$ cat config.mk
export PLATFORM = ihp-sg13g2
export DESIGN_NAME = fetch_sequencer
export DESIGN_NICKNAME = d
export VERILOG_FILES = /design/src/rtl/fetch_sequencer.sv
export SDC_FILE = /design/constraint.sdc
export NUM_CORES = 1
export LEC_CHECK = 0
export ABC_AREA = 1
export BUFFER_PORTS_ARGS = -buffer_cell sg13g2_buf_2
export CAP_MARGIN = 20
export CORE_AREA = 20 20 110 202
export CTS_CLUSTER_SIZE = 5
export DETAILED_ROUTE_END_ITERATION = 6
export DIE_AREA = 0 0 130 222
export PLACE_DENSITY = 0.84
export SLEW_MARGIN = 25
export SYNTH_ARGS = -nofsm -noshare
export SYNTH_HDL_FRONTEND = slang
export SYNTH_SLANG_ARGS = --single-unit
export TNS_END_PERCENT = 10
$ cat constraint.sdc
create_clock -name clk -period 1.15 [get_ports clk]
set_clock_uncertainty 0.15 [all_clocks]
set_input_delay 0.0575 -clock clk [delete_from_list [all_inputs] [get_ports clk]]
set_output_delay 0.0575 -clock clk [all_outputs]
set_load 0.05 [all_outputs]
$ cat src/rtl/fetch_sequencer.sv
// Instruction fetch sequencer: FETCH -> WAIT -> EXEC loop with a fetch timeout and misaligned-PC fault.
// Optional retired-instruction counter enabled by defining FETCH_PERF_COUNT_EN.
module fetch_sequencer #(
  parameter logic [31:0] RESET_PC       = 32'h0000_0000,
  parameter int          TIMEOUT_CYCLES = 16
) (
  input  logic        clk,
  input  logic        rst,
  input  logic        stall,
  input  logic        retire,
  input  logic [31:0] pc_n,
  output logic        imem_req,
  output logic [31:0] imem_addr,
  input  logic        imem_gnt,
  input  logic        imem_rvalid,
  input  logic [31:0] imem_rdata,
  output logic [31:0] pc,
  output logic [31:0] instr,
  output logic        instr_valid,
  output logic        fault,
  output logic [1:0]  fault_cause,
  output logic [31:0] retire_count
);

  typedef enum logic [1:0] {
    S_FETCH = 2'd0,
    S_WAIT  = 2'd1,
    S_EXEC  = 2'd2,
    S_HALT  = 2'd3
  } state_t;

  localparam logic [7:0] TMO_LAST = 8'(TIMEOUT_CYCLES - 1);

  state_t      state_q;
  logic [31:0] pc_q;
  logic [31:0] instr_q;
  logic        instr_valid_q;
  logic        fault_q;
  logic [1:0]  fault_cause_q;
  logic [7:0]  tmo_q;
  logic        retire_ok;

  // Request is combinational on stall so a released stall issues in the same cycle.
  assign imem_req    = (state_q == S_FETCH) && !stall && !rst;
  assign imem_addr   = pc_q;
  assign pc          = pc_q;
  assign instr       = instr_q;
  assign instr_valid = instr_valid_q;
  assign fault       = fault_q;
  assign fault_cause = fault_cause_q;
  assign retire_ok   = (state_q == S_EXEC) && retire;

  always_ff @(posedge clk) begin
    if (rst) begin
      state_q       <= S_FETCH;
      pc_q          <= RESET_PC;
      instr_q       <= '0;
      instr_valid_q <= 1'b0;
      fault_q       <= 1'b0;
      fault_cause_q <= 2'b00;
      tmo_q         <= '0;
    end else begin
      case (state_q)
        S_FETCH: begin
          if (imem_req && imem_gnt) begin
            state_q <= S_WAIT;
            tmo_q   <= '0;
          end
        end
        S_WAIT: begin
          // Data arriving on the last allowed cycle still wins over the timeout.
          if (imem_rvalid) begin
            instr_q       <= imem_rdata;
            instr_valid_q <= 1'b1;
            state_q       <= S_EXEC;
          end else if (tmo_q == TMO_LAST) begin
            state_q       <= S_HALT;
            fault_q       <= 1'b1;
            fault_cause_q <= 2'b10;
          end else if (tmo_q != 8'hFF) begin
            tmo_q <= tmo_q + 8'd1;
          end
        end
        S_EXEC: begin
          if (retire) begin
            instr_valid_q <= 1'b0;
            if (pc_n[1:0] != 2'b00) begin
              state_q       <= S_HALT;
              fault_q       <= 1'b1;
              fault_cause_q <= 2'b01;
            end else begin
              pc_q    <= pc_n;
              state_q <= S_FETCH;
            end
          end
        end
        default: begin
          state_q <= S_HALT;
        end
      endcase
    end
  end

`ifdef FETCH_PERF_COUNT_EN
  logic [31:0] retire_count_q;

  // Misaligned retires still count: the instruction itself completed.
  always_ff @(posedge clk) begin
    if (rst) begin
      retire_count_q <= '0;
    end else if (retire_ok) begin
      retire_count_q <= retire_count_q + 32'd1;
    end
  end

  assign retire_count = retire_count_q;
`else
  logic unused_retire_ok;
  assign unused_retire_ok = retire_ok;
  assign retire_count     = 32'd0;
`endif

endmodule
# After elaboration in Yosys (flattened, before gate mapping)

Cells that the tools add are included.
W data, S select, Z words.

Bits of input ports: 70
Output and inout port bits: 133
Register bits after elaboration: 78
Word-level logic and storage cells: 61

Reductions and logical operators: 15
Muxes and demuxes: 24
$add $sub $neg: 1
Equal/unequal tests: 13
Bitwise gates (word level): 1

Operators with widths:

| cell                  | count |
|---|---|
| $mux W8               | 4 |
| $mux W2               | 9 |
| $pmux W8 S2           | 1 |
| $ne A2 B2 Y1 const B  | 6 |
| $reduce_and A5 Y1     | 2 |
| $reduce_and A3 Y1     | 3 |
| $add A8 B1 Y8 const B | 1 |
| $eq A8 B4 Y1 const B  | 1 |
| $ne A8 B8 Y1 const B  | 1 |
| $mux W1               | 6 |
| $pmux W2 S3           | 1 |
| $reduce_bool A2 Y1    | 3 |
| $ne A2 B1 Y1 const B  | 2 |
| $pmux W1 S2           | 2 |
| $pmux W2 S2           | 1 |
| $logic_and A1 B1 Y1   | 3 |
| $ne A3 B3 Y1 const B  | 1 |
| $eq A2 B1 Y1 const B  | 1 |
| $eq A2 B2 Y1 const B  | 1 |
| $logic_not A1 Y1      | 2 |
| $logic_not A2 Y1      | 1 |
| $reduce_and A2 Y1     | 1 |
| $not A1 Y1            | 1 |

# Longest topological paths before layout

Depth in word-level cells: 6
Mapped depth: 9
Mapped depth without buffers: 9

# Worst setup path after synthesis

OpenSTA, ideal clock, no wires.

Kind: reg-to-reg
Start point: reg tmo_q[1]
End point: reg tmo_q[0]
Path buffers: 0
Setup slack: -80 ps
Stages on the path, launching flop included: 10
Library setup time: 118 ps
Required time: 882 ps
Clock period less this slack: 1230 ps
Arrival time: 961 ps
Cell sequence: dfrbpq_1 nand3_1 nor3_2 nand4_1 nand2_1 nand2_2 nand2_2 inv_2 nor2_1 nor2_1

Longest elaborated chain between the ends: 3
Elaborated cells on any way between the ends: 5
Classes of those cells: 4 x eq/ne; 1 x reduce/logical

RTL lines:

| what                                                | line   | text |
|---|---|---|
| start, declared                                     | 40     | `logic [7:0] tmo_q;` |
| start signal, assigned                              | 81     | `tmo_q <= tmo_q + 8'd1;` |
| $ne A8 B8 Y1 / $eq A8 B4 Y1 (equally long branches) | 80, 76 |  |
| $ne A2 B2 Y1 (no source line)                       | n/a    |  |
| $reduce_and A5 Y1 (no source line) *                | n/a    |  |

Every way passes the cells marked *; elsewhere a longest branch is shown, timed or not.
A chain may end at the register's enable or synchronous reset.

# Final worst setup path

Start point: in rst
End point: reg tmo_q[0]

Longest elaborated chain between the ends: 5

RTL lines:

| what                               | line | text |
|---|---|---|
| start, declared                    | 8    | `input logic rst,` |
| $logic_not A1 Y1                   | 44   | `assign imem_req = (state_q == S_FETCH) && !stall && !rst;` |
| $logic_and A1 B1 Y1                | 44   |  |
| $logic_and A1 B1 Y1                | 65   | `if (imem_req && imem_gnt) begin` |
| $ne A2 B1 Y1 (no source line)      | n/a  |  |
| $reduce_and A5 Y1 (no source line) | n/a  |  |

Several ways; a longest one is shown, not always the timed one.

==> metrics.txt <==
# TYPE chip_impl_metric gauge
chip_impl_info{name="outcome",value="finished with violations"} 1
chip_impl_info{name="failed_checks",value="fanout limit, setup timing"} 1
chip_impl_metric{name="vias",unit=""} 4324
chip_impl_metric{name="grt_overflow",unit=""} 0
chip_impl_metric{name="hpwl",unit="microns"} 14700
chip_impl_metric{name="num_rows",unit=""} 47
chip_impl_info{name="netlist.top_cell.by_area",value="sg13g2_dfrbpq_1"} 1
chip_impl_metric{name="syn-cell-area",unit="sq um"} 6790
chip_impl_metric{name="cts.path.max_buffers",unit=""} 2
chip_impl_metric{name="finish.utilization",unit=""} 0.721
chip_impl_metric{name="grt_use_metal2",unit=""} 0.328
chip_impl_metric{name="cts_made_buffers",unit=""} 17
chip_impl_metric{name="slew_headroom",unit=""} 0.927
chip_impl_info{name="post_synth_main_area_contributors",value="sg13g2_dfrbpq_1 (56%), sg13g2_a21oi_1 (9.6%), sg13g2_buf_1 (8.7%), sg13g2_o21ai_1 (8.5%), sg13g2_inv_1 (6.3%)"} 1
chip_impl_metric{name="worst-slew-pin-transition",unit="ps"} 183
chip_impl_metric{name="achievable-frequency",unit="MHz"} 773
chip_impl_metric{name="switching_share",unit=""} 0.194
chip_impl_metric{name="drv.max_cap_violation_count",unit=""} 0
chip_impl_metric{name="switching_power",unit="uW"} 1530
chip_impl_metric{name="syn-instance-count",unit=""} 458
chip_impl_metric{name="use_metal4",unit=""} 0.00134
chip_impl_metric{name="globalRouteTotalUtil",unit=""} 0.105
chip_impl_metric{name="num_antenna_cells",unit=""} 0
chip_impl_metric{name="fraction_of_final_layout_cells_with_drive_strength_greater_than_1",unit=""} 0.322
chip_impl_metric{name="cts.sink_count",unit=""} 78
chip_impl_metric{name="required",unit="ps"} 1180
chip_impl_metric{name="seqCellArea",unit="sq um"} 3830
chip_impl_metric{name="seq_power_share",unit=""} 0.486
chip_impl_metric{name="clock_power_share",unit=""} 0.397
chip_impl_info{name="crit_type",value="input port to flip-flop"} 1
chip_impl_metric{name="yosys_warnings",unit=""} 1
chip_impl_metric{name="r2r.worst_path.cells",unit=""} 8
chip_impl_metric{name="finalWorstPathRequiredPeriod",unit="ps"} 1290
chip_impl_metric{name="wl",unit="microns"} 22600
chip_impl_metric{name="grt_first_pass_wirelength",unit="microns"} 31800
chip_impl_metric{name="register_clock_pin_slew_on_the_reported_worst_setup_and_hold_paths",unit="ps"} 30
chip_impl_metric{name="initial_utilization",unit=""} 0.426
chip_impl_metric{name="peak_supply_drop",unit="mV"} 9.64
chip_impl_metric{name="placement.io_buffers",unit=""} 170
chip_impl_metric{name="fill_cells",unit=""} 626
chip_impl_metric{name="slew_violations",unit=""} 0
chip_impl_metric{name="use_metal3",unit=""} 0.121
chip_impl_metric{name="number_of_max_fanout_violations_in_the_final_report",unit=""} 1
chip_impl_metric{name="final_design_instance_area_without_fill",unit="sq um"} 11500
chip_impl_metric{name="grt_max_degree",unit=""} 17
chip_impl_info{name="busiest_metal_layer_after_global_routing",value="Metal2"} 1
chip_impl_metric{name="core_region_area",unit="sq um"} 15900
chip_impl_metric{name="drt_iter0_drc",unit=""} 357
chip_impl_metric{name="power-per-cell-area",unit="nW/um^2"} 689
chip_impl_metric{name="setup-violations-final",unit=""} 16
chip_impl_info{name="unrepaired_setup_endpoints_after_global_routing",value="yes"} 1
chip_impl_metric{name="avg_vias_per_cell",unit=""} 5.27
chip_impl_info{name="reg2reg_to",value="tmo_q[6]"} 1
chip_impl_metric{name="netlist-cell-type-count",unit=""} 24
chip_impl_metric{name="final-hold-violation-count",unit=""} 0
chip_impl_info{name="holdCritPathClass",value="input port to flip-flop"} 1
chip_impl_info{name="mostFrequentLayoutCell",value="sg13g2_buf_2"} 1
chip_impl_metric{name="cts_max_level",unit=""} 4
chip_impl_metric{name="avgRoutedWirePerCell",unit="microns"} 27.5
chip_impl_metric{name="yosysTopAreaCellShare",unit=""} 0.562
chip_impl_metric{name="tap_count",unit=""} 0
chip_impl_metric{name="top_level_ports",unit=""} 203
chip_impl_metric{name="chipWidth",unit="microns"} 130
chip_impl_metric{name="post_detailed_route_count_of_antenna_violating_nets",unit=""} 0
chip_impl_info{name="cts_tree",value="done"} 1
chip_impl_metric{name="postSynthRegisterBits",unit=""} 78
chip_impl_metric{name="die-height",unit="microns"} 222
chip_impl_info{name="hold_path_startpoint",value="pc_n[1]"} 1
chip_impl_metric{name="synth-seq-area-share",unit=""} 0.562
chip_impl_info{name="cts_root_buffer",value="sg13g2_buf_8"} 1
chip_impl_metric{name="cellLeakagePower",unit="uW"} 0.406
chip_impl_metric{name="post_dp_cell_area",unit="sq um"} 9140
chip_impl_metric{name="area_growth_syn_to_layout",unit="%"} 69.2
chip_impl_metric{name="multi_input_area",unit="sq um"} 1990
chip_impl_metric{name="clock_latency",unit="ps"} 300
chip_impl_metric{name="die_area",unit="sq um"} 28900
chip_impl_metric{name="antenna_found_initial",unit=""} 0
chip_impl_info{name="timing.rr.start",value="tmo_q[2]"} 1
chip_impl_metric{name="nNetsFinal",unit=""} 879
chip_impl_info{name="timing.critical_path.from",value="rst"} 1
chip_impl_info{name="worst_setup_path_endpoint",value="tmo_q[0]"} 1
chip_impl_metric{name="worst-r2r-setup-slack",unit="ps"} -100
chip_impl_metric{name="syn_avg_cell_area",unit="sq um"} 14.8
chip_impl_metric{name="grt_pass1_vias",unit=""} 3985
chip_impl_metric{name="timing.critical_path.arrival",unit="ps"} 1320
chip_impl_info{name="setup_crit_start_kind",value="input port"} 1
chip_impl_metric{name="worst-path-max-fanout",unit=""} 8
chip_impl_metric{name="p_comb_frac",unit=""} 0.117
chip_impl_info{name="final_cell_mix",value="sg13g2_buf_2 (184), sg13g2_tiehi (78), sg13g2_inv_1 (75)"} 1
chip_impl_metric{name="final.period_utilization",unit=""} 1.13
chip_impl_metric{name="drt_first_pass_iters",unit=""} 5
chip_impl_metric{name="internal_power",unit="uW"} 6380
chip_impl_info{name="worst_setup_path_end_kind",value="flip-flop"} 1
chip_impl_metric{name="final_critical_path_setup_slack",unit="ps"} -144
chip_impl_metric{name="place_congestion",unit=""} 0.637
chip_impl_metric{name="remaining_drc_errors",unit=""} 0
worst min-delay path by stage:
stage	end	slack, ps	depth (start not counted)
final	imem_addr[8]	50	7
after global routing	state_q[0]	50	7
after CTS	imem_addr[8]	40	7
after detailed placement	fault	70	2
after global placement	fault_cause[1]	60	2
after floorplan	imem_addr[30]	7	2
power by group through the flow:
stage                     clock [uW]  combinational [uW]  sequential (uW)
after floorplan                    0                 329             4000
after global placement             0                 670             3870
after detailed placement           0                 686             3880
after CTS                       3150                 843             3850
after global routing            3290                 986             3850
final                           3140                 927             3850
synth_stat cells:
library cell and count:
sg13g2_a21o_1 1, sg13g2_a22oi_1 1, sg13g2_nor2_2 2, sg13g2_dfrbpq_1 78, sg13g2_nand4_1 1, sg13g2_and2_1 3, sg13g2_a21oi_1 72, sg13g2_and3_1 2
sg13g2_nand3_1 14, sg13g2_inv_2 1, sg13g2_nor2b_1 1, sg13g2_nor2_1 19, sg13g2_nor4_1 1, sg13g2_nor3_1 4, sg13g2_tielo 1, sg13g2_buf_2 5
sg13g2_nand2_1 18, sg13g2_nor3_2 1, sg13g2_tiehi 1, sg13g2_nand2b_1 5, sg13g2_nand2_2 3, sg13g2_buf_1 81, sg13g2_inv_1 79, sg13g2_o21ai_1 64
per-stage QoR:
stage,instances,setup WS (ps),setup TNS [ps],hold slack (ps),total power [uW]
floorplan,566,-68.4,-874,6.93,4330
global placement,712,-68.5,-810,64.7,4540
detailed placement,714,-365,-6750,66.8,4560
CTS,814,-92.5,-818,37.6,7840
global route,821,-199,-3690,52.5,8130
finish,821,-144,-1200,52.8,7920
per-layer routing:
| layer | wire length, microns | share of wire |
|---|---|---|
| Metal2 | 13400 | 0.59 |
| Metal3 | 7830 | 0.35 |
| Metal4 | 1320 | 0.059 |
| Metal5 | 22 | 0.00097 |
repair_timing:
| action | CTS | global route |
|---|---|---|
| pin swaps | 5 | 8 |
| endpoints found under the setup margin | 74 | 78 |
| endpoints found under the hold margin | 71 | 0 |
| setup buffers | 3 | 8 |
| cloned | 0 | 0 |
| resized for setup | 18 | 50 |
| hold buffers | 67 | 0 |
registers in the layout, summed over array words and instances, names as in the netlist:
register	cells
instr_valid	1
fault_cause	2
fault	1
instr	32
state_q	2
imem_addr	32
tmo_q	8
cell type report:
cell class / count / share of cell area
clock buffers: 29 / 0.0728
tie cells: 110 / 0.0694
multi-input cells: 212 / 0.173
flip-flops and latches: 78 / 0.333
inverters: 80 / 0.0393
clock inverters: 2 / 0.000947
repair buffers: 310 / 0.312
cells by family (layout without fill, tap and decap cells):
logic type / Yosys count / in the layout / share of synthesized area
other: 2 / 110 / 0.00214
and+or+nand+nor: 74 / 74 / 0.0929
AOI/OAI and AO/OA: 138 / 138 / 0.185
buffers and inverters: 166 / 421 / 0.158
DFF: 78 / 78 / 0.562
critical path, cell delays in order:
cell and delay, ps:
sg13g2_buf_2 50, sg13g2_dlygate4sd3_1 450, sg13g2_nor2_1 100, sg13g2_nand3_1 190
sg13g2_nand2_2 150, sg13g2_buf_1 120, sg13g2_nand3_1 110, sg13g2_nand2_2 60
sg13g2_nor2_2 30
(Power assumes the default switching activity.)
